`config.mk`:
```
export PLATFORM = ihp-sg13g2
export DESIGN_NAME = busif_chain_sync
export DESIGN_NICKNAME = d
export VERILOG_FILES = /design/src/rtl/busif_chain_sync.sv
export SDC_FILE = /design/constraint.sdc
export NUM_CORES = 1
export LEC_CHECK = 0
export BUFFER_PORTS_ARGS = -buffer_cell sg13g2_buf_2
export CORE_ASPECT_RATIO = 2
export CORE_MARGIN = 25
export CORE_UTILIZATION = 58
export CTS_BUF_LIST = sg13g2_buf_16
export DETAILED_ROUTE_END_ITERATION = 16
export PLACE_DENSITY = 0.78
export RECOVER_POWER = 50
export SLEW_MARGIN = 25
export SYNTH_ARGS = -nofsm -noshare
export SYNTH_HDL_FRONTEND = slang
export SYNTH_SLANG_ARGS = --single-unit
```
`constraint.sdc`:
```
create_clock -name clk_i -period 1.3 [get_ports clk_i]
set_input_delay 0.195 -clock clk_i [delete_from_list [all_inputs] [get_ports clk_i]]
set_output_delay 0.195 -clock clk_i [all_outputs]
set_load 0.02 [all_outputs]
```
`src/rtl/busif_chain_sync.sv`:
```
// JTAG debug-bus scan chain running on the SoC clock: TCK and its controls are oversampled,
// shifted commands become req/ack bus transactions, and results are captured back for the debugger.
module busif_chain_sync #(
  parameter int RADDR_WIDTH = 12,
  parameter int RDATA_WIDTH = 32,
  parameter int SYNC_STAGES = 2,
  parameter int TIMEOUT     = 255
) (
  input  logic                   clk_i,
  input  logic                   rst_i,
  input  logic                   TCK,
  input  logic                   SEL_CHAIN,
  input  logic                   LOAD_CHAIN,
  input  logic                   STORE_CHAIN,
  input  logic                   SI,
  output logic                   SO,
  output logic [RADDR_WIDTH-1:0] addr_o,
  output logic [RDATA_WIDTH-1:0] data_o,
  input  logic [RDATA_WIDTH-1:0] data_i,
  output logic                   wr_o,
  output logic                   req_o,
  input  logic                   ack_i
);

  localparam int W  = RADDR_WIDTH + RDATA_WIDTH + 2;
  localparam int CW = $clog2(TIMEOUT + 1);

  typedef enum logic {IDLE, REQ} state_t;

  // Bus handshake: req_o stays high with addr_o/data_o/wr_o stable until ack_i is
  // sampled high (transfer completes on that edge) or the timeout expires.
  state_t                 state, state_nxt;
  logic [SYNC_STAGES-1:0] tck_sync, sel_sync, load_sync, store_sync, si_sync;
  logic                   tck_d;
  logic [W-1:0]           chain;
  logic                   so_r;
  logic                   req_r, wr_r, inc_r, err, err_clr;
  logic [RADDR_WIDTH-1:0] addr_r;
  logic [RDATA_WIDTH-1:0] wdata_r, rdata_r;
  logic [CW-1:0]          tmo_cnt;
  logic                   tck_s, sel_s, load_s, store_s, si_s;
  logic                   chain_evt, load_evt, store_evt, shift_evt;
  logic                   cmd_accept, overrun, bus_done, timed_out, busy;
  logic [1:0]             chain_op;

  always_ff @(posedge clk_i) begin
    if (rst_i) begin
      tck_sync   <= '0;
      sel_sync   <= '0;
      load_sync  <= '0;
      store_sync <= '0;
      si_sync    <= '0;
      tck_d      <= 1'b0;
    end else begin
      tck_sync   <= {tck_sync[SYNC_STAGES-2:0], TCK};
      sel_sync   <= {sel_sync[SYNC_STAGES-2:0], SEL_CHAIN};
      load_sync  <= {load_sync[SYNC_STAGES-2:0], LOAD_CHAIN};
      store_sync <= {store_sync[SYNC_STAGES-2:0], STORE_CHAIN};
      si_sync    <= {si_sync[SYNC_STAGES-2:0], SI};
      tck_d      <= tck_s;
    end
  end

  assign tck_s   = tck_sync[SYNC_STAGES-1];
  assign sel_s   = sel_sync[SYNC_STAGES-1];
  assign load_s  = load_sync[SYNC_STAGES-1];
  assign store_s = store_sync[SYNC_STAGES-1];
  assign si_s    = si_sync[SYNC_STAGES-1];

  assign chain_evt = tck_s & ~tck_d & sel_s;
  assign load_evt  = chain_evt & load_s;
  assign store_evt = chain_evt & ~load_s & store_s;
  assign shift_evt = chain_evt & ~load_s & ~store_s;
  assign chain_op  = chain[1:0];
  assign busy      = (state != IDLE);

  always_ff @(posedge clk_i) begin
    if (rst_i) begin
      chain <= '0;
      so_r  <= 1'b0;
    end else if (load_evt) begin
      chain <= {addr_r, rdata_r, busy, err};
      so_r  <= err;
    end else if (shift_evt) begin
      chain <= {si_s, chain[W-1:1]};
      so_r  <= chain[1];
    end
  end

  always_comb begin
    state_nxt  = state;
    cmd_accept = 1'b0;
    overrun    = 1'b0;
    bus_done   = 1'b0;
    timed_out  = 1'b0;
    case (state)
      IDLE: begin
        if (store_evt && chain_op != 2'b00) begin
          cmd_accept = 1'b1;
          state_nxt  = REQ;
        end
      end
      REQ: begin
        overrun = store_evt;
        // Ack and timeout only count once req_o is actually visible on the bus.
        if (req_r && ack_i) begin
          bus_done  = 1'b1;
          state_nxt = IDLE;
        end else if (req_r && tmo_cnt == CW'(TIMEOUT - 1)) begin
          timed_out = 1'b1;
          state_nxt = IDLE;
        end
      end
      default: state_nxt = IDLE;
    endcase
  end

  always_ff @(posedge clk_i) begin
    if (rst_i) begin
      state   <= IDLE;
      req_r   <= 1'b0;
      addr_r  <= '0;
      wdata_r <= '0;
      wr_r    <= 1'b0;
      inc_r   <= 1'b0;
      rdata_r <= '0;
      err     <= 1'b0;
      err_clr <= 1'b0;
      tmo_cnt <= '0;
    end else begin
      state   <= state_nxt;
      err_clr <= load_evt;
      if (overrun || timed_out) err <= 1'b1;
      else if (err_clr)         err <= 1'b0;
      if (cmd_accept) begin
        addr_r  <= chain[W-1 -: RADDR_WIDTH];
        wdata_r <= chain[RDATA_WIDTH+1:2];
        wr_r    <= chain_op[0];
        inc_r   <= &chain_op;
        tmo_cnt <= '0;
      end else if (req_r && !ack_i) begin
        tmo_cnt <= tmo_cnt + 1'b1;
      end
      if (bus_done || timed_out) req_r <= 1'b0;
      else if (state == REQ)     req_r <= 1'b1;
      if (bus_done) begin
        if (!wr_r) rdata_r <= data_i;
        if (inc_r) addr_r  <= addr_r + 1'b1;
      end
    end
  end

  assign SO     = so_r;
  assign req_o  = req_r;
  assign addr_o = addr_r;
  assign data_o = wdata_r;
  assign wr_o   = wr_r;

endmodule

```
## After elaboration in Yosys (flattened, before gate mapping)

Cells that the tools add are included.

- Bits in registers: 148
- Bits in latches: 0
- RAM bits: 0
- Memory bits (read-only): 0
- Output and inout port bits: 47
- Memories kept: 0

- $add $sub $neg: 2
- $mul: 0
- Div/mod/pow operators: 0
- $lt $le $gt $ge: 0
- Equal/unequal tests: 1
- Shift operators: 0
- Mux-type cells: 20
- Bitwise logic cells: 11
- Reductions and logical operators: 14

Operators by type and width:

| kind | count |
|---|---|
| 2-to-1 mux 46 bit | 2 |
| 2-to-1 mux 12 bit | 3 |
| 2-to-1 mux 1 bit | 14 |
| adder 12 x 1 -> 12 bit, second input constant | 1 |
| adder 8 x 1 -> 8 bit, second input constant | 1 |
| == test 8 bit, second input constant | 1 |
| AND 1 bit | 6 |
| nonzero test 2 bit | 3 |
| NOT 1 bit | 5 |
| logical AND 1 bit | 4 |
| AND reduction 2 bit | 2 |
| OR reduction 2 bit | 2 |
| logical OR 1 bit | 2 |
| case mux 1 bit (2 select lines) | 1 |
| zero test 1 bit | 1 |

## Longest topological paths before layout

Gate-level depths: netlist of run 1.

- Word-level depth: 11
- Depth in mapped cells: 8
- Mapped depth without buffers: 5

## Worst setup path before layout of run 1

No wires, ideal clock.

- Kind: register to register
- Start point: register req_r, in the netlist req_o
- End point: register addr_r[11], in the netlist addr_o[11]
- Library setup time: 126 ps
- Data arrival time: 990 ps
- Data required time: 1174 ps
- Setup slack: 184 ps
- Stages on the path, launching flop included: 8
- Path buffers: 2
- Path through: dfrbpq_1 > buf_8 > nand4_1 > buf_4 > nor4_2 > and3_1 > nand3b_1 > a21oi_2

- Cells in the longest elaborated chain, start to end: 4

Ends and longest elaborated chain:

| element | line | source |
|---|---|---|
| start, declared | 37 | `logic req_r, wr_r, inc_r, err, err_clr;` |
| start signal, assigned | 121 | `req_r <= 1'b0;` |
| start signal, assigned | 144 | `if (bus_done \|\| timed_out) req_r <= 1'b0;` |
| start signal, assigned | 145 | `else if (state == REQ) req_r <= 1'b1;` |
| logical AND 1 bit | 106 | `if (req_r && ack_i) begin` |
| 2-to-1 mux 1 bit | 106 |  |
| 2-to-1 mux 1 bit | 96 | `case (state)` |
| 2-to-1 mux 12 bit | 146 | `if (bus_done) begin` |
| end signal, assigned | 136 | `addr_r <= chain[W-1 -: RADDR_WIDTH];` |
| end signal, assigned | 148 | `if (inc_r) addr_r <= addr_r + 1'b1;` |
| end, declared | 38 | `logic [RADDR_WIDTH-1:0] addr_r;` |

Every way passes these cells.
A chain may end at the register's enable or synchronous reset.

## Worst setup path in the final report of run 1

- Start point: register tck_sync[1]
- End point: register chain[9]

- Cells in the longest elaborated chain, start to end: 5

Ends and longest elaborated chain:

| element | line | source |
|---|---|---|
| start, declared | 33 | `logic [SYNC_STAGES-1:0] tck_sync, sel_sync, load_sync, store_sync, si_sync;` |
| start signal, assigned | 55 | `tck_sync <= {tck_sync[SYNC_STAGES-2:0], TCK};` |
| AND 1 bit * (2 in a row) | 70 | `assign chain_evt = tck_s & ~tck_d & sel_s;` |
| AND 1 bit (2 in a row) | 73 | `assign shift_evt = chain_evt & ~load_s & ~store_s;` |
| nonzero test 2 bit (no source line) | - |  |
| end signal, assigned | 82 | `chain <= {addr_r, rdata_r, busy, err};` |
| end signal, assigned | 85 | `chain <= {si_s, chain[W-1:1]};` |
| end, declared | 35 | `logic [W-1:0] chain;` |

Every way passes the cells marked *; elsewhere a longest branch is shown, timed or not.

==> results of run 1 <==
[sequential cells by signal (all words and copies together), names as in the netlist, 8 cells and up]
name     flops
data_o      32
tmo_cnt      8
rdata_r     32
addr_o      12
chain       46
[layout by cell type, fill, tap and decap left out]
cell and instances:
a21oi_1 170, a21oi_2 1, a221oi_1 2, a22oi_1 7, and2_1 2, and3_1 1, buf_1 111, buf_16 49
buf_2 55, buf_4 8, buf_8 6, dfrbpq_1 147, inv_1 64, nand2_1 185, nand2_2 1, nand2b_1 2
nand3_1 10, nand3b_1 7, nand4_1 5, nor2_1 21, nor2_2 1, nor2b_1 12, nor3_1 6, nor4_1 1
nor4_2 4, o21ai_1 51, or2_1 1, or4_2 1, tiehi 147, xnor2_1 3, xor2_1 6
[worst max-delay path, cell delays in order, from the launching register on]
cell      delay (ns)
dfrbpq_1        0.18
nand3b_1        0.10
buf_4           0.10
buf_1           0.10
nand2b_1        0.12
buf_4           0.12
buf_1           0.13
a21oi_1         0.10
o21ai_1         0.06
a21oi_1         0.10
[metrics by stage]
step,setup TNS [ns],instance area [um2],utilization [%]
after floorplan,0,13500,-
after global placement,0,14500,69.2
after detailed placement,0,14500,69.2
after CTS,0,16800,80.2
after global routing,-0.534,16700,79.9
final,0,16700,79.9
[cell type report]
type,count,share of cell area [%]
inverter,51,1.66
tie,147,6.37
multi-input combinational,500,25.9
sequential,147,43.0
clock inverter,13,0.423
clock buffer,49,13.3
timing repair buffer,180,9.33
[routing by layer]
layer	vias up	GRT usage, %	wire (um)	part of all wire [%]
Metal1	3129	-	-	-
Metal2	2582	24.6	14200	58
Metal3	181	10.9	8810	36
Metal4	3	0.592	1270	5.2
Metal5	-	0	25	0.10
[final timing paths]
kind	to	from	slack, ns
hold / removal	tck_sync[0]	TCK	0.07
hold reg to reg	tck_sync[1]	tck_sync[0]	0.26
setup / recovery	chain[9]	tck_sync[1]	0.04
setup reg to reg	chain[9]	tck_sync[1]	0.04
[power breakdown]
part | internal (mW) | switching (mW) | total [mW]
Combinational | 0.0566 | 0.130 | 0.187
Clock | 5.48 | 1.91 | 7.39
Sequential | 6.15 | 0.00253 | 6.15
[kinds of logic after synthesis]
kind of cell	count (synthesis)
other	1
AOI/OAI and AO/OA	231
DFF	147
and+or+nand+nor	260
buffers and inverters	109
xor gates and xnor gates	9
[what timing repair did]
action	4_1_cts	5_1_grt
setup buffers	0	2
endpoints found under the setup margin	11	55
pin swaps	0	2
hold endpoints to repair	0	0
gates resized for setup	1	9
==> reports/qor.yml, run 1 <==
sta:
  drv_slew: 0
  drv_fanout: 1
  post-route-period-util_pct: 96.6
  setup_viol: 0
  finClkSkew_ns: 0.00665
  holdWs_ns: 0.0668
  fmax_mhz: 796
  timing_hold_violations_final: 0
  period_needed_ns: 1.26
  slew-limit-headroom_pct: 89.8
  tightest_slew_ns: 0.256
  fin_ws_ns: 0.0436
setup_path:
  arrival_ns: 1.40
  cp-start-kind: "flip-flop"
  path_class: "flip-flop to flip-flop"
  worstPathMaxFanout: 8
  crit_required_ns: 1.44
  ff2ff_path_depth: 9
  critical_path.endpoint_type: "flip-flop"
cts:
  cts.clk_slew.worst_paths_ns: 0.02
  cts_tree: "done"
  cts_sinks: 147
  clock-root-buffer: "buf_16"
  clockBufferDepth: 3
  h-tree-depth: 5
  clock_latency_ns: 0.28
  cts_buffers: 49
  ctsHoldBuffers: 0
synthesis:
  synth_area_per_cell_um2: 16.4
  synthMuxAreaShare_pct: 0
  yosys.area.top_type: "dfrbpq_1"
  synth_commonest_cells: "nand2_1, a21oi_1, dfrbpq_1"
  yosysWarnings: 1
  synth_xor_area_share_pct: 1.05
  syn-cell-area_um2: 12400
  synth_top_area_share_pct: 57.9
  ys.flop_type: "dfrbpq_1"
  synth-seq-cells: 147
  ys_types: 31
  yosysSeqAreaShare_pct: 57.9
  synth_most_common_cell: "nand2_1"
  synth_compound_area_share_pct: 17.1
  synth_comb_area_leader: "compound AO/OA/AOI/OAI gates"
  synthCells: 757
  yosys-top-cells-area: "dfrbpq_1, a21oi_1, nand2_1"
  yosys.area_share.simple_pct: 16.7
routing:
  via_per_inst: 5.42
  detail-route-antenna-nets: 0
  finalWirelength_um: 24300
  wl_per_cell_um: 22.4
  num_vias: 5895
  drc_errors: 0
  dr.pass1.iters: 4
  drt-initial-drc-count: 412
placement:
  post-place-cells: 1023
  dp_hpwl_um: 17600
  portBuffers: 86
  place_ws_ns: 0.0119
  gp_congestion: 0.528
grt:
  grt_pass1_wl_um: 38600
  track_usage_pct: 8.57
  grt_remaining_overflow: 0
  grt_max_degree: 17
  grt_pass1_vias: 5902
  antenna_found_initial: 0
cells_and_area:
  finalNonFillerCells: 1087
  antenna-diode-count: 0
  drive_gt1_share_pct: 11.6
  regArea_um2: 7200
  multi_input_area_um2: 4340
  fillers: 863
  nets: 1116
  area_growth_pct: 34.6
worst_hold_path:
  hold_path_depth: 2
  hold_class: "input pin to flip-flop"
die:
  chipHeight_um: 257
  die-area_um2: 39500
  taps: 0
  rows: 54
  pin_count: 87
  die_x_um: 154
  core_area_um2: 21000
  initial_core_util_pct: 59.3
power_and_ir_drop:
  leakage_nw: 383
  total_power_mw: 13.7
  irDropWorstVdd_mv: 12.0
  p_per_area_nw_per_um2: 820
job:
  drv_cap: 0
outcome:
  status: "finished, violations left"
  violations: "fanout limit"
(Power assumes the default switching activity.)
==> inputs of run 2 (changes only) <==
Settings changed: CAP_MARGIN set to 20, CORE_UTILIZATION 58 to 55, PLACE_DENSITY 0.78 to 0.74.
==> run 2 against run 1 <==
Against the previous run:
- critical path type unchanged
- clock skew hardly changed
- hold slack worse by 0.0021 ns
- clock power about the same
- the flow still finishes with violations (fanout limit)
- routed wire length rose by 3.6%
- design area is essentially flat
- flip-flop and latch count is the same
- clock-buffer cell count stayed put
==> reports/qor.yml, run 2 (same netlist as run 1, synthesis figures left out) <==
placement:
  post-place-cells: 1034  # +1.1%
  placement.cell_area_um2: 14500  # about the same
  gp_congestion: 0.519  # -1.6%
  dp_hpwl_um: 19300  # +9.6%
  portBuffers: 86  # unchanged
die:
  chipHeight_um: 263  # +2.2%
  die-area_um2: 41100  # +4.0%
  pin_count: 87  # unchanged
  rows: 55  # +1.9%
  die_x_um: 156  # +1.8%
  initial_core_util_pct: 56.7  # -2.7 points
  core_area_um2: 22000  # +4.7%
  taps: 0  # unchanged
setup_path:
  cp-start-kind: "flip-flop"
  r2r_setup_slack_ns: 0.07  # +0.02 ns
  cp.buffers_inverters: 2  # -2
  crit_required_ns: 1.46  # +0.02 ns
  critical_path.endpoint_type: "flip-flop"
  ff2ff_path_depth: 6  # -3
  critical-path-max-stage-delay_ns: 0.22  # +0.04 ns
  crit_chain: "nand2b_1 > nor4_1 > buf_2 > buf_1 > a22oi_1 > a21oi_1"
  worstPathMaxFanout: 8  # unchanged
  r2r_end: "addr_o[4]"
  crit_family: "simple AND/OR/NAND/NOR gates"
  path_class: "flip-flop to flip-flop"
  slowest_stage: "nor4_1"
  r2r_start: "load_sync[1]"
  arrival_ns: 1.39  # about the same
grt:
  track_usage_pct: 8.66  # +0.087 points
  top_usage_layer: "Metal2"
  use_metal2_pct: 24.7  # +0.14 points
  grt_pass1_wl_um: 40400  # +4.7%
  grt_util_metal4_pct: 0.462  # -0.13 points
  grt_remaining_overflow: 0  # unchanged
  grt_max_degree: 17  # unchanged
  antenna_found_initial: 0  # unchanged
  use_metal3_pct: 11.0  # +0.10 points
  grt_pass1_vias: 6091  # +3.2%
cells_and_area:
  drive_gt1_share_pct: 10.9  # -0.67 points
  area_growth_pct: 34.5  # about the same
  regMostFlops: "chain"
  antenna-diode-count: 0  # unchanged
  final_common_cell: "nand2_1"
  fin_area_um2: 16700  # about the same
  finalNonFillerCells: 1099  # +1.1%
  most-common-layout-cells: "nand2_1, a21oi_1, dfrbpq_1, tiehi, buf_1"
  largest_reg_flops: 46  # unchanged
  nets: 1128  # +1.1%
worst_hold_path:
  min_from: "LOAD_CHAIN"
  hold_path_depth: 2  # unchanged
  hold_end: "load_sync[0]"
  hold_class: "input pin to flip-flop"
sta:
  period_needed_ns: 1.23  # -0.0244 ns
  finClkSkew_ns: 0.00661  # -0.0000400 ns
  setup_viol: 0  # unchanged
  drv_fanout: 1  # unchanged
  fmax_mhz: 812  # +2.0%
  tightest_slew_ns: 0.252  # -0.00404 ns
  slew-limit-headroom_pct: 89.9  # +0.16 points
  post-route-period-util_pct: 94.8  # -1.9 points
  drv_slew: 0  # unchanged
  timing_hold_violations_final: 0  # unchanged
job:
  drv_cap: 0  # unchanged
cts:
  cts_buffers: 49  # unchanged
  h-tree-depth: 5  # unchanged
  cts_tree: "done"
  cts.clk_slew.worst_paths_ns: 0.02  # about the same
  ctsHoldBuffers: 0  # unchanged
  clock-root-buffer: "buf_16"
  cts_sinks: 147  # unchanged
  clock_latency_ns: 0.29  # about the same
  clockBufferDepth: 3  # unchanged
power_and_ir_drop:
  leakage_nw: 438  # +14%
  p_per_area_nw_per_um2: 820  # about the same
  irDropWorstVdd_mv: 20.2  # +68%
routing:
  dr.pass1.iters: 4  # unchanged
  wl_metal4_um: 910  # -28%
  detail-route-antenna-nets: 0  # unchanged
  wl_per_cell_um: 22.9  # +2.5%
  wl_metal2_um: 15200  # +6.6%
  finalWirelength_um: 25200  # +3.6%
  via_per_inst: 5.44  # +0.38%
  num_vias: 5983  # +1.5%
  drc_errors: 0  # unchanged
  wl_metal3_um: 9120  # +3.6%
  drt-initial-drc-count: 467  # +13%
outcome:
  violations: "fanout limit"
  status: "finished, violations left"
-- run 2: worst register-to-register path, stage by stage (launching register included) --
cell and delay [ns]:
dfrbpq_1 0.19, nand2b_1 0.17, nor4_1 0.22, buf_2 0.19, buf_1 0.14, a22oi_1 0.11
a21oi_1 0.09
-- run 2: final cells by class --
class | instances | area, um2
sequential | 147 | 7200
timing repair buffer | 192 | 1560
clock inverter | 13 | 70.8
inverter | 51 | 278
multi-input combinational | 500 | 4340
tie | 147 | 1070
clock buffer | 49 | 2220
fill | 973 | 5220
-- run 2: report_power, final --
group / switching, mW / internal (mW)
combinational: 0.134 / 0.0587
clock: 1.89 / 5.48
sequential: 0.00388 / 6.15
-- run 2: how the worst max path moves through the flow --
stage | startpoint | end | cells after the start
floorplan | req_o | addr_o[11] | 7
global placement | busy | addr_o[11] | 5
detailed placement | tck_sync[1] | chain[32] | 9
CTS | tck_sync[1] | chain[32] | 9
global route | busy | addr_o[11] | 6
finish | load_sync[1] | addr_o[4] | 6
-- run 2: timing repair --
action	in CTS	in global routing
setup buffers	0	3
hold endpoints to repair	0	0
setup endpoints to repair	0	45
resized for setup	0	4
-- run 2: per-layer routing --
| metal | vias up | share of wire, % |
|---|---|---|
| Metal5 | - | 0 |
| Metal4 | 0 | 3.6 |
| Metal3 | 145 | 36 |
| Metal2 | 2687 | 60 |
| Metal1 | 3151 | - |
-- run 2: metrics by stage --
step | setup TNS (ns) | power [mW] | utilization, % | hold slack, ns | worst slack (ns)
after floorplan | 0 | 6.30 | - | 0.246 | 0.184
after global placement | 0 | 6.37 | 66.1 | 0.252 | 0.0545
after detailed placement | 0 | 6.38 | 66.1 | 0.256 | 0.0430
after CTS | 0 | 13.7 | 76.6 | 0.0405 | 0.0311
after global routing | -0.0101 | 14.0 | 76.2 | 0.0390 | -0.0101
final | 0 | 13.7 | 76.2 | 0.0647 | 0.0681
==> inputs of run 3 (changes only) <==
Clock period 1.3 ns to 1.34 ns, I/O delays scaled along.
==> run 3 against run 2 <==
Against the previous run:
- highest routed layer is now Metal5
- sequential share of layout area decreased by 0.12 points
- the flow still finishes with violations (fanout limit)
- register-to-register slack gained 0.03 ns
- critical path depth shrank 1
- die area is the same
- first-iteration DRC count is 18% lower
- fmax down 0.49%
- largest cell class unchanged
- clock power shrank 3.1%
==> reports/qor.yml, run 3 (same netlist as run 1, synthesis figures left out) <==
routing:
  wl_metal3_um: 9180  # +0.61%
  wl_metal2_um: 14200  # -6.4%
  detail-route-antenna-nets: 0  # unchanged
  num_vias: 5996  # +0.22%
  drt-initial-drc-count: 382  # -18%
  finalWirelength_um: 24500  # -2.9%
  wl_per_cell_um: 22.4  # -2.2%
  dr.pass1.iters: 5  # +1
  drc_errors: 0  # unchanged
  via_per_inst: 5.49  # +0.86%
  wl_metal4_um: 1090  # +20%
outcome:
  status: "finished, violations left"
  violations: "fanout limit"
power_and_ir_drop:
  internal_power_mw: 11.3  # -2.9%
  leakage_nw: 446  # +1.7%
  p_switching_mw: 1.95  # -3.8%
  irDropWorstVdd_mv: 11.2  # -45%
  pwr-share-clk_pct: 53.7  # about the same
  switching_share_pct: 14.7  # -0.11 points
  p_per_area_nw_per_um2: 792  # -3.3%
  p_comb_share_pct: 1.4  # about the same
  seqPwrFrac_pct: 44.9  # about the same
cells_and_area:
  drive_gt1_share_pct: 11.4  # +0.44 points
  final_common_cell: "nand2_1"
  area_growth_pct: 34.9
  regMostFlops: "chain"
  largest_reg_flops: 46  # unchanged
  nets: 1121  # -0.62%
  antenna-diode-count: 0  # unchanged
  fin_area_um2: 16800  # +0.28%
  most-common-layout-cells: "nand2_1, a21oi_1, dfrbpq_1, tiehi, buf_1"
cts:
  cts_buffers: 49  # unchanged
  h-tree-depth: 5  # unchanged
  clockBufferDepth: 3  # unchanged
  ctsHoldBuffers: 0  # unchanged
  cts.clk_slew.worst_paths_ns: 0.02  # about the same
  clock-root-buffer: "buf_16"
  cts_tree: "done"
  clock_latency_ns: 0.29  # about the same
  cts_sinks: 147  # unchanged
die:
  die-area_um2: 41100  # unchanged
  pin_count: 87  # unchanged
  taps: 0  # unchanged
  die_x_um: 156  # unchanged
  rows: 55  # unchanged
  initial_core_util_pct: 56.7  # unchanged
  core_area_um2: 22000  # unchanged
  chipHeight_um: 263  # unchanged
sta:
  finClkSkew_ns: 0.0129  # +0.00632 ns
  slew-limit-headroom_pct: 88.9  # -1.0 points
  post-route-period-util_pct: 92.4  # -2.4 points
  tightest_slew_ns: 0.279  # +0.0263 ns
  drv_fanout: 1  # unchanged
  tns_ns: 0  # unchanged
  rsz0062_at_grt: "no"
  fmax_mhz: 808  # -0.49%
  period_needed_ns: 1.24  # +0.00608 ns
  setup_viol: 0  # unchanged
  timing_hold_violations_final: 0  # unchanged
  drv_slew: 0  # unchanged
setup_path:
  crit_required_ns: 1.51  # +0.05 ns
  worstPathMaxFanout: 8  # unchanged
  r2r_setup_slack_ns: 0.10  # +0.03 ns
  r2r_end: "addr_o[11]"
  critical_path.endpoint_type: "flip-flop"
  arrival_ns: 1.40  # about the same
  ff2ff_path_depth: 5  # -1
  r2r_start: "req_o"
  cp-start-kind: "flip-flop"
  path_class: "flip-flop to flip-flop"
worst_hold_path:
  min_from: "LOAD_CHAIN"
  hold_class: "input pin to flip-flop"
  hold_end: "load_sync[0]"
  hold_path_depth: 2  # unchanged
placement:
  placement.cell_area_um2: 14500  # +0.12%
  dp_hpwl_um: 18400  # -4.5%
  gp_congestion: 0.519  # -0.13%
  portBuffers: 86  # unchanged
job:
  drv_cap: 0  # unchanged
grt:
  track_usage_pct: 8.31  # -0.34 points
  antenna_found_initial: 0  # unchanged
  grt_remaining_overflow: 0  # unchanged
  grt_pass1_vias: 5927  # -2.7%
  grt_max_degree: 17  # unchanged
  grt_pass1_wl_um: 38900  # -3.6%
-- run 3: area by class of cell --
| cell class | instances | area (um2) |
|---|---|---|
| inverter | 51 | 278 |
| timing repair buffer | 185 | 1600 |
| sequential | 147 | 7200 |
| multi-input combinational | 500 | 4340 |
| tie | 147 | 1070 |
| clock buffer | 49 | 2220 |
| fill | 928 | 5170 |
| clock inverter | 13 | 70.8 |
-- run 3: how the worst max path moves through the flow --
stage | from | to | cells past startpoint | slack [ns]
floorplan | req_o | addr_o[11] | 7 | 0.22
global placement | tck_sync[1] | data_o[20] | 6 | 0.11
detailed placement | tck_sync[1] | chain[6] | 7 | 0.04
CTS | tck_sync[1] | chain[8] | 7 | 0.00001
global route | load_sync[1] | data_o[15] | 6 | 0.003
finish | req_o | addr_o[11] | 5 | 0.10
-- run 3: power by group through the flow --
stage / combinational (mW) / sequential (mW) / clock, mW
final: 0.189 / 5.97 / 7.14
after global routing: 0.211 / 5.97 / 7.39
after CTS: 0.178 / 5.97 / 7.17
after detailed placement: 0.176 / 6.01 / 0
after global placement: 0.172 / 6.01 / 0
after floorplan: 0.0996 / 6.01 / 0
-- run 3: routing by layer --
metal,vias to the layer above,track usage [%],share of wire (%)
Metal5,-,0,0.012
Metal2,2649,23.1,58
Metal3,194,10.9,37
Metal4,2,0.627,4.5
Metal1,3151,-,-
-- run 3: repair_timing --
action	in CTS	in global routing
setup buffers	0	2
setup endpoints to repair	0	81
endpoints found under the hold margin	0	0
gates resized for setup	0	3
-- run 3: worst max-delay path: stages, from the launching register on --
cell      delay [ns]
dfrbpq_1        0.26
nand4_1         0.29
nor4_2          0.23
and3_1          0.19
nand3b_1        0.09
a21oi_2         0.06
-- run 3: per-stage QoR --
| step | hold slack [ns] | setup slack [ns] | cells | utilization [%] | total power, mW |
|---|---|---|---|---|---|
| 6_report | 0.0692 | 0.102 | 1092 | 76.4 | 13.3 |
| 5_1_grt | 0.0258 | 0.00261 | 1092 | 76.4 | 13.6 |
| 4_1_cts | 0.0426 | 0.00000955 | 1090 | 76.6 | 13.3 |
| 3_5_place_dp | 0.256 | 0.0378 | 1028 | 66.2 | 6.19 |
| 3_3_place_gp | 0.250 | 0.114 | 1027 | 66.2 | 6.18 |
| 2_1_floorplan | 0.246 | 0.224 | 903 | - | 6.11 |
